**src/rtl/wb_master_ctrl.sv**
```systemverilog
// Single-outstanding Wishbone classic-cycle master: one valid/ready command in,
// one bus cycle out, one response back, with a bounded wait for ack and for ack release.
module wb_master_ctrl #(
   parameter int BUS_DATA_WIDTH = 32,
   parameter int BUS_ADDR_WIDTH = 8,
   parameter int BUS_BE_WIDTH   = 4,
   parameter int TIMEOUT_CYCLES = 64
) (
   input  logic                      wbm_clk_i,
   input  logic                      wbm_rst_i,
   input  logic                      cmd_valid,
   output logic                      cmd_ready,
   input  logic                      cmd_we,
   input  logic [BUS_ADDR_WIDTH-1:0] cmd_adr,
   input  logic [BUS_DATA_WIDTH-1:0] cmd_dat,
   input  logic [BUS_BE_WIDTH-1:0]   cmd_sel,
   output logic                      rsp_valid,
   output logic [BUS_DATA_WIDTH-1:0] rsp_dat,
   output logic                      rsp_err,
   output logic                      busy,
   output logic                      wbm_cyc_o,
   output logic                      wbm_stb_o,
   output logic                      wbm_we_o,
   output logic [BUS_BE_WIDTH-1:0]   wbm_sel_o,
   output logic [BUS_ADDR_WIDTH-1:0] wbm_adr_o,
   output logic [BUS_DATA_WIDTH-1:0] wbm_dat_o,
   input  logic [BUS_DATA_WIDTH-1:0] wbm_dat_i,
   input  logic                      wbm_ack_i
);

   typedef enum logic [1:0] {
      ST_IDLE    = 2'd0,
      ST_REQ     = 2'd1,
      ST_RELEASE = 2'd2
   } state_t;

   localparam logic        TO_EN   = (TIMEOUT_CYCLES != 0);
   localparam logic [15:0] TO_LAST = (TIMEOUT_CYCLES == 0) ? 16'd0 : 16'(TIMEOUT_CYCLES - 1);

   state_t                    state_q, state_d;
   logic [15:0]               timer_q, timer_d, timer_inc;
   logic                      req_q, req_d;
   logic                      we_q, we_d;
   logic [BUS_ADDR_WIDTH-1:0] adr_q, adr_d;
   logic [BUS_DATA_WIDTH-1:0] dat_q, dat_d;
   logic [BUS_BE_WIDTH-1:0]   sel_q, sel_d;
   logic                      rsp_valid_q, rsp_valid_d;
   logic                      rsp_err_q, rsp_err_d;
   logic [BUS_DATA_WIDTH-1:0] rsp_dat_q, rsp_dat_d;
   logic                      accept;

   // A lingering ack must never be taken as the answer to a new request, so it gates acceptance.
   assign cmd_ready = (state_q == ST_IDLE) & ~wbm_ack_i;
   assign accept    = cmd_valid & cmd_ready;
   assign timer_inc = (timer_q == 16'hFFFF) ? timer_q : timer_q + 16'd1;

   assign busy      = (state_q != ST_IDLE);
   assign wbm_cyc_o = req_q;
   assign wbm_stb_o = req_q;
   assign wbm_we_o  = we_q;
   assign wbm_adr_o = adr_q;
   assign wbm_dat_o = dat_q;
   assign wbm_sel_o = sel_q;
   assign rsp_valid = rsp_valid_q;
   assign rsp_err   = rsp_err_q;
   assign rsp_dat   = rsp_dat_q;

   always_comb begin
      state_d     = state_q;
      timer_d     = timer_q;
      req_d       = req_q;
      we_d        = we_q;
      adr_d       = adr_q;
      dat_d       = dat_q;
      sel_d       = sel_q;
      rsp_valid_d = 1'b0;
      rsp_err_d   = rsp_err_q;
      rsp_dat_d   = rsp_dat_q;

      case (state_q)
         ST_IDLE: begin
            if (accept) begin
               req_d   = 1'b1;
               we_d    = cmd_we;
               adr_d   = cmd_adr;
               dat_d   = cmd_dat;
               sel_d   = cmd_sel;
               timer_d = 16'd0;
               state_d = ST_REQ;
            end else begin
               timer_d = 16'd0;
            end
         end
         ST_REQ: begin
            timer_d = timer_inc;
            if (wbm_ack_i) begin
               req_d       = 1'b0;
               we_d        = 1'b0;
               adr_d       = '0;
               dat_d       = '0;
               sel_d       = '0;
               rsp_valid_d = 1'b1;
               rsp_err_d   = 1'b0;
               rsp_dat_d   = we_q ? '0 : wbm_dat_i;
               timer_d     = 16'd0;
               state_d     = ST_RELEASE;
            end else if (TO_EN && (timer_q == TO_LAST)) begin
               req_d       = 1'b0;
               we_d        = 1'b0;
               adr_d       = '0;
               dat_d       = '0;
               sel_d       = '0;
               rsp_valid_d = 1'b1;
               rsp_err_d   = 1'b1;
               rsp_dat_d   = '0;
               timer_d     = 16'd0;
               state_d     = ST_RELEASE;
            end else begin
               state_d = ST_REQ;
            end
         end
         ST_RELEASE: begin
            // A slave with ack stuck high is abandoned after the timeout; cmd_ready still waits for it.
            timer_d = timer_inc;
            if (!wbm_ack_i) begin
               timer_d = 16'd0;
               state_d = ST_IDLE;
            end else if (TO_EN && (timer_q == TO_LAST)) begin
               timer_d = 16'd0;
               state_d = ST_IDLE;
            end else begin
               state_d = ST_RELEASE;
            end
         end
         default: begin
            req_d   = 1'b0;
            we_d    = 1'b0;
            adr_d   = '0;
            dat_d   = '0;
            sel_d   = '0;
            timer_d = 16'd0;
            state_d = ST_IDLE;
         end
      endcase
   end

   always_ff @(posedge wbm_clk_i) begin
      if (wbm_rst_i) begin
         state_q     <= ST_IDLE;
         timer_q     <= 16'd0;
         req_q       <= 1'b0;
         we_q        <= 1'b0;
         adr_q       <= '0;
         dat_q       <= '0;
         sel_q       <= '0;
         rsp_valid_q <= 1'b0;
         rsp_err_q   <= 1'b0;
         rsp_dat_q   <= '0;
      end else begin
         state_q     <= state_d;
         timer_q     <= timer_d;
         req_q       <= req_d;
         we_q        <= we_d;
         adr_q       <= adr_d;
         dat_q       <= dat_d;
         sel_q       <= sel_d;
         rsp_valid_q <= rsp_valid_d;
         rsp_err_q   <= rsp_err_d;
         rsp_dat_q   <= rsp_dat_d;
      end
   end

endmodule

```
**config.mk**
```make
export PLATFORM = ihp-sg13g2
export DESIGN_NAME = wb_master_ctrl
export DESIGN_NICKNAME = d
export VERILOG_FILES = /design/src/rtl/wb_master_ctrl.sv
export SDC_FILE = /design/constraint.sdc
export NUM_CORES = 1
export LEC_CHECK = 0
export CAP_MARGIN = 40
export CORE_MARGIN = 35
export CORE_UTILIZATION = 55
export DETAILED_ROUTE_END_ITERATION = 12
export DONT_BUFFER_PORTS = 1
export GPL_TIMING_DRIVEN = 0
export PLACE_DENSITY = 0.84
export SLEW_MARGIN = 20
export SYNTH_ARGS = -nofsm -noshare
export SYNTH_HDL_FRONTEND = slang
export SYNTH_SLANG_ARGS = --single-unit
```
**constraint.sdc**
```tcl
create_clock -name wbm_clk_i -period 1.3 [get_ports wbm_clk_i]
set_input_delay 0.065 -clock wbm_clk_i [delete_from_list [all_inputs] [get_ports wbm_clk_i]]
set_output_delay 0.065 -clock wbm_clk_i [all_outputs]
set_load 0.01 [all_outputs]
```
==> results of run 1 <==
## power breakdown
| group | switching [W] | total [W] | internal (W) |
|---|---|---|---|
| registers | 0.0000794 | 0.00427 | 0.00419 |
| clock network | 0.000802 | 0.00176 | 0.000961 |
| logic | 0.000223 | 0.000528 | 0.000305 |
## through the flow
step	power [W]	TNS (ns)	instance area (µm²)	worst slack (ns)	utilization, %
after CTS	0.006453	0	11120	0.0009666	78.76
after global placement	0.004533	-12.58	8736	-0.1966	61.88
after detailed placement	0.004561	-31.18	8932	-0.5365	63.27
after global routing	0.006718	-4.110	11590	-0.09546	82.07
final	0.006563	-0.8357	11590	-0.04846	82.07
after floorplan	0.004469	0	8736	0.01244	-
## Yosys cell counts (2+ instances only)
cell,number
buf_4,3
nor3_1,4
buf_8,3
nor2_1,29
xnor2_1,5
a21o_1,32
nand3_1,5
nand2_1,73
nor4_2,2
a21oi_1,17
nand4_1,2
a22oi_1,18
and2_1,28
o21ai_1,36
dfrbpq_1,98
inv_1,5
buf_1,17
a221oi_1,2
nor2b_1,6
or2_1,3
mux2_1,18
and3_1,3
buf_2,2
and4_1,3
nor4_1,3
## worst min path at each step
stage / start / end / slack [ns] / depth (start not counted)
after global placement: wbm_ack_i / rsp_err$_SDFFE_PP0P_ / 0.16 / 1
after floorplan: wbm_ack_i / rsp_err$_SDFFE_PP0P_ / 0.15 / 1
after detailed placement: wbm_dat_i[8] / rsp_dat[8]$_SDFFE_PP0P_ / 0.17 / 2
final: wbm_ack_i / rsp_dat[0]$_SDFFE_PP0P_ / 0.1 / 6
after global routing: wbm_ack_i / rsp_dat[31]$_SDFFE_PP0P_ / 0.11 / 6
after CTS: wbm_ack_i / rsp_dat[0]$_SDFFE_PP0P_ / 0.02 / 5
## cell type report
class                   instances  area [µm²]
inverters                       5       27.22
clock inverters                14       76.20
flip-flops and latches         98        4815
clock buffers                  17       391.9
fillers                       432        2531
plain buffers                  25       348.4
tie cells                      98       711.2
repair buffers                148        2221
multi-input cells             296        2996
## worst register-to-register path, stage delays in order, from the launching register on
cell and delay, ns:
dfrbpq_2 0.20, or4_1 0.23, nor4_2 0.18, buf_2 0.14, a21oi_2 0.07, nor2b_2 0.07, buf_8 0.10, buf_8 0.08
buf_16 0.07, o21ai_1 0.09
## routing by layer
metal | track usage, % | vias up | part of all wire, %
Metal1 | - | 1985 | -
Metal2 | 25.29 | 2179 | 57
Metal3 | 11.29 | 246 | 37
Metal4 | 0.4651 | 0 | 6.4
Metal5 | 0 | - | 0
## cells by family after synthesis
family | Yosys count | share of synthesized area (%)
AO/OA/AOI/OAI | 106 | 14.02
XOR/XNOR | 6 | 1.084
buffers and inverters | 30 | 3.524
flip-flops | 98 | 59.77
multiplexers | 18 | 4.066
other | 1 | 0.09036
AND/OR/NAND/NOR | 166 | 17.44
## repair_timing
action	4_1_cts	5_1_grt
endpoints found under the setup margin	94	75
hold buffers	82	0
resized for setup	49	42
setup buffers	23	19
hold endpoints to repair	83	0
pin swaps	12	31
## sequential cells by signal, summed over array words and instances (netlist names), 2 cells and up
name,flops
state_q,2
rsp_dat,32
timer_q,16
wbm_sel_o,4
wbm_adr_o,8
wbm_dat_o,32
==> flow_metrics.env, run 1 <==
export IMPL_outcome="finished, violations left"
export IMPL_violations="fanout limit, setup timing"
export IMPL_layout_common_cells="98 x tiehi, 90 x dfrbpq_1, 82 x dlygate4sd3_1"
export IMPL_synth_top_area_share_pct=59.77
export IMPL_taps=0
export IMPL_max_stage_delay_ns=0.23
export IMPL_drive_gt1_share_pct=12.13
export IMPL_mappedNetlistArea_um2=8032
export IMPL_worstPathCellList="or4_1, nor4_2, buf_2, a21oi_2, nor2b_2, buf_8, buf_8, buf_16, o21ai_1"
export IMPL_viasPerCell=6.291
export IMPL_instances_no_fill=701
export IMPL_yosysTopAreaCell="dfrbpq_1"
export IMPL_cts_root_buf="buf_4"
export IMPL_overflow=0
export IMPL_clock_latency_ns=0.34
export IMPL_cp_arrival_ns=1.55
export IMPL_drc=0
export IMPL_grtUsageTotal_pct=8.873
export IMPL_dr_pass1_iters=4
export IMPL_critPathCaptureType="flop"
export IMPL_wl_um=26240
export IMPL_r2r_start="timer_q[7]$_SDFF_PP0_"
export IMPL_gp_congestion=0.5707
export IMPL_cp_common_cell="buf_8"
export IMPL_p_per_area_nw_per_um2=566.4
export IMPL_wl_metal4_um=1685
export IMPL_wl_per_cell_um=37.44
export IMPL_fin_nets=770
export IMPL_period_minus_slack_ns=1.348
export IMPL_synth_area_top_cells="dfrbpq_1 60%, nand2_1 6.6%, a21o_1 5.1%, mux2_1 4.1%, o21ai_1 4.1%"
export IMPL_clkTransAtPathRegs_ns=0.04
export IMPL_grt_pass1_vias=4079
export IMPL_cts_tree="built"
export IMPL_grt_max_degree=17
export IMPL_ff2ff_setup_slack_ns=-0.05
export IMPL_p_leak_nw=276.5
export IMPL_rsz0062_at_grt="yes"
export IMPL_ff2ff_path_depth=9
export IMPL_ys_ff_latch=98
export IMPL_htree_levels=4
export IMPL_wl_metal2_um=14930
export IMPL_std_cell_rows=31
export IMPL_ant_nets=0
export IMPL_grt_pass1_wl_um=35160
export IMPL_critPathRequiredTime_ns=1.51
export IMPL_worstMarginPinSlew_ns=0.2476
export IMPL_synthFlopType="dfrbpq_1"
export IMPL_diodes=0
export IMPL_crit_start="timer_q[7]$_SDFF_PP0_"
export IMPL_metal3_length_um=9632
export IMPL_critical_path_top_delay_family="simple AND/OR/NAND/NOR gates"
export IMPL_ys_seq_area_share_pct=59.77
export IMPL_crit_path_start_kind="flop"
export IMPL_crit_cells=9
export IMPL_coreArea_um2=14120
export IMPL_yosysWarningCount=1
export IMPL_peakVddDrop_uv=10390
export IMPL_relSlewSlack_pct=90.12
export IMPL_crit_buf_inv=4
export IMPL_critPathKind="reg2reg"
export IMPL_synth_distinct_cells=33
export IMPL_reg2reg_to="rsp_dat[15]$_SDFFE_PP0P_"
export IMPL_antenna_found_initial=0
export IMPL_critPathMaxFanout=8
export IMPL_max_cap_violations=0
export IMPL_cts_sinks=98
export IMPL_dieArea_um2=36420
export IMPL_fmax_mhz=741.6
export IMPL_min_path_type="in2reg"
export IMPL_final_max_slew_viol_count=0
export IMPL_worst_slack_ns=-0.04846
export IMPL_crit_end="rsp_dat[15]$_SDFFE_PP0P_"
export IMPL_max_clock_path_buffers=2
export IMPL_dp_cells=549
export IMPL_fanout_violations=1
export IMPL_start_util_pct=56.90
export IMPL_die_w_um=190.9
export IMPL_synth_avg_cell_area_um2=18.90
export IMPL_port_buffers=0
export IMPL_place_hpwl_um=16250
export IMPL_whs_ns=0.09685
export IMPL_die_y_um=190.9
export IMPL_vias=4410
export IMPL_ioPinCount=164
export IMPL_finalHoldViolCount=0
export IMPL_min_period_over_period_pct=103.7
export IMPL_area_delta_synth_final_pct=44.25
export IMPL_final_common_cell="tiehi"
export IMPL_setup_viol_count_final=45
export IMPL_first_iter_violations=401
export IMPL_worst_clock_skew_ns=0.009680
export IMPL_slowest_stage="or4_1"
export IMPL_synthCells=425
export IMPL_cts_inserted_buffers=17
No activity file was read; power rests on OpenSTA's default activity.
==> run 2: changes to the inputs <==
--- a/config.mk
+++ b/config.mk
@@ -9,3 +9,3 @@
 export CORE_MARGIN = 35
-export CORE_UTILIZATION = 55
+export CORE_UTILIZATION = 61
 export DETAILED_ROUTE_END_ITERATION = 12
@@ -13,3 +13,4 @@
 export GPL_TIMING_DRIVEN = 0
-export PLACE_DENSITY = 0.84
+export MAX_ROUTING_LAYER = Metal4
+export PLACE_DENSITY = 0.88
 export SLEW_MARGIN = 20
==> constraint.sdc (replaced) <==
create_clock -name wbm_clk_i -period 1.5 [get_ports wbm_clk_i]
set_input_delay 0.075 -clock wbm_clk_i [delete_from_list [all_inputs] [get_ports wbm_clk_i]]
set_output_delay 0.075 -clock wbm_clk_i [all_outputs]
set_load 0.1 [all_outputs]
==> flow_metrics.env, run 2 (synthesis results as in run 1) <==
export IMPL_cts_tree="built"
export IMPL_final_common_cell="tiehi"
export IMPL_worstPathCellList="buf_1, buf_4, nor2b_2, nand2_1, nor3_2, buf_8, buf_1, buf_4, nand2_1, o21ai_1"
export IMPL_dp_cells=549
export IMPL_pwr_share_clk_pct=26.3
export IMPL_worstHoldEndpoint="wbm_adr_o[5]$_SDFFE_PP0P_"
export IMPL_tns_ns=-1.001
export IMPL_taps=0
export IMPL_drive_gt1_share_pct=9.199
export IMPL_p_per_area_nw_per_um2=541.5
export IMPL_std_cell_rows=29
export IMPL_htree_levels=4
export IMPL_outcome="finished, violations left"
export IMPL_seqPwrFrac_pct=66.4
export IMPL_cp_arrival_ns=1.83
export IMPL_max_cap_violations=0
export IMPL_vias=4740
export IMPL_diodes=0
export IMPL_cts_sinks=98
export IMPL_relSlewSlack_pct=79.77
export IMPL_grtUsageTotal_pct=14.03
export IMPL_port_buffers=0
export IMPL_wl_per_cell_um=44.64
export IMPL_critPathKind="reg2reg"
export IMPL_place_hpwl_um=16760
export IMPL_die_y_um=184.8
export IMPL_reg2reg_to="rsp_dat[7]$_SDFFE_PP0P_"
export IMPL_fanout_violations=1
export IMPL_start_util_pct=64.14
export IMPL_violations="hold timing, fanout limit, setup timing"
export IMPL_finalHoldViolCount=1
export IMPL_coreArea_um2=12520
export IMPL_worst_clock_skew_ns=0.006991
export IMPL_p_switching_w=0.001277
export IMPL_switching_share_pct=21.44
export IMPL_critPathRequiredTime_ns=1.66
export IMPL_intPower_w=0.004678
export IMPL_drc=0
export IMPL_first_iter_violations=475
export IMPL_overflow=0
export IMPL_ioPinCount=164
export IMPL_area_delta_synth_final_pct=36.91
export IMPL_clkTransAtPathRegs_ns=0.04
export IMPL_setup_viol_count_final=30
export IMPL_min_period_over_period_pct=111.4
export IMPL_fillers=299
export IMPL_max_stage_delay_ns=0.18
export IMPL_clock_latency_ns=0.35
export IMPL_grt_max_degree=17
export IMPL_wl_metal4_um=3746
export IMPL_critical_path_top_delay_family="buffers and inverters"
export IMPL_ff2ff_path_depth=10
export IMPL_dp_slack_ns=-0.3783
export IMPL_critPathMaxFanout=8
export IMPL_final_max_slew_viol_count=0
export IMPL_hold_depth=3
export IMPL_wl_um=30090
export IMPL_multiInputGateArea_um2=2997
export IMPL_critPathCaptureType="flop"
export IMPL_register_area_um2=4806
export IMPL_antenna_found_initial=0
export IMPL_dieArea_um2=34130
export IMPL_layout_common_cells="98 x tiehi, 95 x dfrbpq_1, 76 x dlygate4sd3_1"
export IMPL_power_frac_comb_pct=7.3
export IMPL_cts_inserted_buffers=17
export IMPL_worst_slack_ns=-0.1713
export IMPL_grt_pass1_wl_um=37670
export IMPL_crit_buf_inv=5
export IMPL_power_w=0.005955
export IMPL_min_from="cmd_adr[5]"
export IMPL_ff2ff_setup_slack_ns=-0.17
export IMPL_ant_nets=0
export IMPL_fmax_mhz=598.3
export IMPL_fin_nets=743
export IMPL_whs_ns=-0.003880
export IMPL_max_clock_path_buffers=2
export IMPL_die_w_um=184.8
export IMPL_slowest_stage="dfrbpq_1"
export IMPL_instances_no_fill=674
export IMPL_metal3_length_um=11380
export IMPL_peakVddDrop_uv=7317
export IMPL_cts_root_buf="buf_4"
export IMPL_gp_congestion=0.7523
export IMPL_r2r_start="state_q[0]$_SDFFE_PP0P_"
export IMPL_viasPerCell=7.033
export IMPL_crit_path_start_kind="flop"
export IMPL_p_leak_nw=207.3
export IMPL_min_path_type="in2reg"
export IMPL_grt_pass1_vias=4208
export IMPL_dr_pass1_iters=5
export IMPL_wl_metal2_um=14960
export IMPL_period_minus_slack_ns=1.671
export IMPL_worstMarginPinSlew_ns=0.5073
run 2: cell types whose count changed in the layout (fill, tap and decap cells not counted), sizes merged:
cell,delta
buf,-21
dlygate4sd3,-6
run 2: what timing repair did:
item                                   CTS  global route
pin swaps                                4            12
endpoints found under the hold margin   80             0
hold buffers                            76             0
setup endpoints to repair               82            69
gates resized for setup                 17            30
setup buffers                            4            15
run 2: through the flow:
stage               hold slack, ns  cell area (µm²)  utilization [%]
floorplan                   0.1617             8736                -
global placement            0.1732             8736            69.76
detailed placement          0.1723             8932            71.33
CTS                       0.001455            10740            85.74
global route               0.01226            11000            87.82
finish                   -0.003880            11000            87.82
run 2: cell type report:
| class | instances | share of cell area (%) |
|---|---|---|
| timing repair buffer | 122 | 15.74 |
| clock inverter | 14 | 0.6930 |
| buffer | 24 | 2.326 |
| sequential | 98 | 43.71 |
| tie | 98 | 6.468 |
| inverter | 5 | 0.2475 |
| multi-input combinational | 296 | 27.26 |
| clock buffer | 17 | 3.564 |
run 2: worst max path at each step:
stage          depth (start not counted)                          to                     from  slack [ns]
2_1_floorplan                          6       wbm_we_o$_SDFFE_PP0P_    timer_q[0]$_SDFF_PP0_        0.18
4_1_cts                                9  wbm_dat_o[21]$_SDFFE_PP0P_  state_q[1]$_SDFFE_PP0P_       0.001
3_3_place_gp                           4       timer_q[6]$_SDFF_PP0_    timer_q[0]$_SDFF_PP0_       -0.06
5_1_grt                               10     rsp_dat[7]$_SDFFE_PP0P_  state_q[0]$_SDFFE_PP0P_       -0.15
6_report                              10     rsp_dat[7]$_SDFFE_PP0P_  state_q[0]$_SDFFE_PP0P_       -0.17
3_5_place_dp                           8  wbm_dat_o[18]$_SDFFE_PP0P_    timer_q[0]$_SDFF_PP0_       -0.38
run 2: power groups by stage:
| stage | Sequential, W | Clock [W] | Combinational [W] |
|---|---|---|---|
| CTS | 0.00395 | 0.00152 | 0.000364 |
| finish | 0.00395 | 0.00157 | 0.000435 |
| floorplan | 0.00396 | 0 | 0.000181 |
| global route | 0.00396 | 0.00164 | 0.000454 |
| detailed placement | 0.00399 | 0 | 0.000230 |
| global placement | 0.00398 | 0 | 0.000207 |
run 2: metal layers:
metal / vias to the layer above / share of wire (%) / global-route usage (%)
Metal1: 1934 / - / -
Metal2: 2326 / 50 / 27.73
Metal3: 480 / 38 / 13.32
Metal4: 0 / 12 / 1.225
Metal5: - / 0 / -
run 2: worst register-to-register path, stage delays in order (launching register included):
cell,delay [ns]
dfrbpq_1,0.18
buf_1,0.11
buf_4,0.15
nor2b_2,0.16
nand2_1,0.09
nor3_2,0.13
buf_8,0.13
buf_1,0.11
buf_4,0.14
nand2_1,0.13
o21ai_1,0.15
==> run 3: changes to the inputs <==
Settings changed: SKIP_CTS_REPAIR_TIMING set to 1, SKIP_LAST_GASP set to 1.
==> flow_metrics.env, run 3 (synthesis results as in run 1) <==
export IMPL_outcome="finished, violations left"
export IMPL_violations="hold timing, fanout limit, setup timing"
export IMPL_peakVddDrop_uv=8673
export IMPL_cts_root_buf="buf_4"
export IMPL_fanout_violations=1
export IMPL_fin_util_pct=87.51
export IMPL_min_from="cmd_adr[2]"
export IMPL_setup_viol_count_final=45
export IMPL_grt_pass1_vias=3504
export IMPL_seqPwrFrac_pct=66.5
export IMPL_place_hpwl_um=16760
export IMPL_worstMarginPinSlew_ns=0.5093
export IMPL_ioPinCount=164
export IMPL_viasPerCell=6.912
export IMPL_ant_nets=0
export IMPL_grt_max_degree=17
export IMPL_clock_latency_ns=0.35
export IMPL_port_buffers=0
export IMPL_intPower_w=0.004679
export IMPL_gp_congestion=0.7523
export IMPL_crit_path_start_kind="flop"
export IMPL_ff2ff_path_depth=9
export IMPL_period_minus_slack_ns=1.580
export IMPL_cp_arrival_ns=1.79
export IMPL_die_y_um=184.8
export IMPL_reg2reg_to="wbm_dat_o[6]$_SDFFE_PP0P_"
export IMPL_die_w_um=184.8
export IMPL_cts_tree="built"
export IMPL_layout_common_cells="98 x tiehi, 94 x dfrbpq_1, 78 x dlygate4sd3_1"
export IMPL_drive_gt1_share_pct=8.470
export IMPL_pwr_share_clk_pct=26.4
export IMPL_fin_nets=742
export IMPL_critPathMaxFanout=8
export IMPL_tns_ns=-1.759
export IMPL_clkTransAtPathRegs_ns=0.04
export IMPL_instances_no_fill=673
export IMPL_r2r_start="timer_q[7]$_SDFF_PP0_"
export IMPL_relSlewSlack_pct=79.69
export IMPL_finalHoldViolCount=1
export IMPL_wl_um=27820
export IMPL_final_common_cell="tiehi"
export IMPL_min_path_type="in2reg"
export IMPL_whs_ns=-0.009619
export IMPL_p_switching_w=0.001259
export IMPL_fmax_mhz=632.9
export IMPL_cts_inserted_buffers=17
export IMPL_std_cell_rows=29
export IMPL_dp_cells=549
export IMPL_critPathKind="reg2reg"
export IMPL_hold_depth=3
export IMPL_critPathCaptureType="flop"
export IMPL_start_util_pct=64.14
export IMPL_p_leak_nw=210.7
export IMPL_worst_slack_ns=-0.08015
export IMPL_p_per_area_nw_per_um2=541.9
export IMPL_final_max_slew_viol_count=0
export IMPL_coreArea_um2=12520
export IMPL_wl_per_cell_um=41.33
export IMPL_cts_sinks=98
export IMPL_first_iter_violations=494
export IMPL_htree_levels=4
export IMPL_dr_pass1_iters=4
export IMPL_ff2ff_setup_slack_ns=-0.08
export IMPL_overflow=0
export IMPL_taps=0
export IMPL_diodes=0
export IMPL_grtUsageTotal_pct=10.79
export IMPL_switching_share_pct=21.21
export IMPL_vias=4652
export IMPL_power_frac_comb_pct=7.1
export IMPL_fillers=293
export IMPL_max_clock_path_buffers=2
export IMPL_drc=0
export IMPL_worstHoldEndpoint="wbm_adr_o[2]$_SDFFE_PP0P_"
export IMPL_grt_pass1_wl_um=28790
export IMPL_area_delta_synth_final_pct=36.44
export IMPL_antenna_found_initial=0
export IMPL_min_period_over_period_pct=105.3
export IMPL_critPathRequiredTime_ns=1.71
export IMPL_max_cap_violations=0
export IMPL_dieArea_um2=34130
export IMPL_worst_clock_skew_ns=0.005316
[run 3: cell count changes in the layout (fill, tap and decap cells not counted), sizes merged]
| cell | before | now |
|---|---|---|
| dlygate4sd3 | 76 | 78 |
| buf | 87 | 84 |
[run 3: how the worst max path moves through the flow]
stage / from / endpoint / slack (ns) / cells after the start
after floorplan: timer_q[0]$_SDFF_PP0_ / wbm_we_o$_SDFFE_PP0P_ / 0.18 / 6
after global placement: timer_q[0]$_SDFF_PP0_ / timer_q[6]$_SDFF_PP0_ / -0.06 / 4
after detailed placement: timer_q[0]$_SDFF_PP0_ / wbm_dat_o[18]$_SDFFE_PP0P_ / -0.38 / 8
after CTS: timer_q[0]$_SDFF_PP0_ / wbm_dat_o[18]$_SDFFE_PP0P_ / -0.40 / 8
after global routing: timer_q[7]$_SDFF_PP0_ / rsp_dat[3]$_SDFFE_PP0P_ / -0.14 / 9
final: timer_q[7]$_SDFF_PP0_ / wbm_dat_o[6]$_SDFFE_PP0P_ / -0.08 / 9
[run 3: through the flow]
stage | area (µm²) | total power, W | worst slack (ns) | hold slack (ns)
floorplan | 8736 | 0.004137 | 0.1838 | 0.1617
detailed placement | 8932 | 0.004218 | -0.3783 | 0.1723
CTS | 9400 | 0.005697 | -0.3961 | -0.1870
global route | 10960 | 0.006056 | -0.1381 | -0.006623
finish | 10960 | 0.005938 | -0.08015 | -0.009619
global placement | 8736 | 0.004192 | -0.05767 | 0.1732
[run 3: critical path, cell delays in order, from the launching register on]
cell      delay, ns
dfrbpq_1       0.21
or4_1          0.26
nor4_2         0.22
buf_1          0.14
a21oi_2        0.09
buf_8          0.11
buf_2          0.09
buf_4          0.10
a22oi_1        0.13
nor2_1         0.09
[run 3: layout make-up]
cell class | instances | area (µm²) | area share [%]
plain buffers | 25 | 266.7 | 2.434
clock inverters | 14 | 76.20 | 0.6954
tie cells | 98 | 711.2 | 6.490
multi-input cells | 296 | 2985 | 27.24
clock buffers | 17 | 391.9 | 3.576
flip-flops and latches | 98 | 4808 | 43.87
inverters | 5 | 27.22 | 0.2483
repair buffers | 120 | 1693 | 15.45
[run 3: layer usage]
layer,wire (µm),up-vias,global-route usage (%)
Metal5,0,-,-
Metal1,-,1933,-
Metal2,14100,2272,21.08
Metal3,10380,447,11.19
Metal4,3341,0,0.01290
[run 3: power by group through the flow]
| stage | sequential, W | combinational, W | clock [W] |
|---|---|---|---|
| 6_report | 0.00395 | 0.000423 | 0.00157 |
| 5_1_grt | 0.00395 | 0.000448 | 0.00165 |
| 4_1_cts | 0.00395 | 0.000233 | 0.00152 |
| 3_5_place_dp | 0.00399 | 0.000230 | 0 |
| 3_3_place_gp | 0.00398 | 0.000207 | 0 |
| 2_1_floorplan | 0.00396 | 0.000181 | 0 |
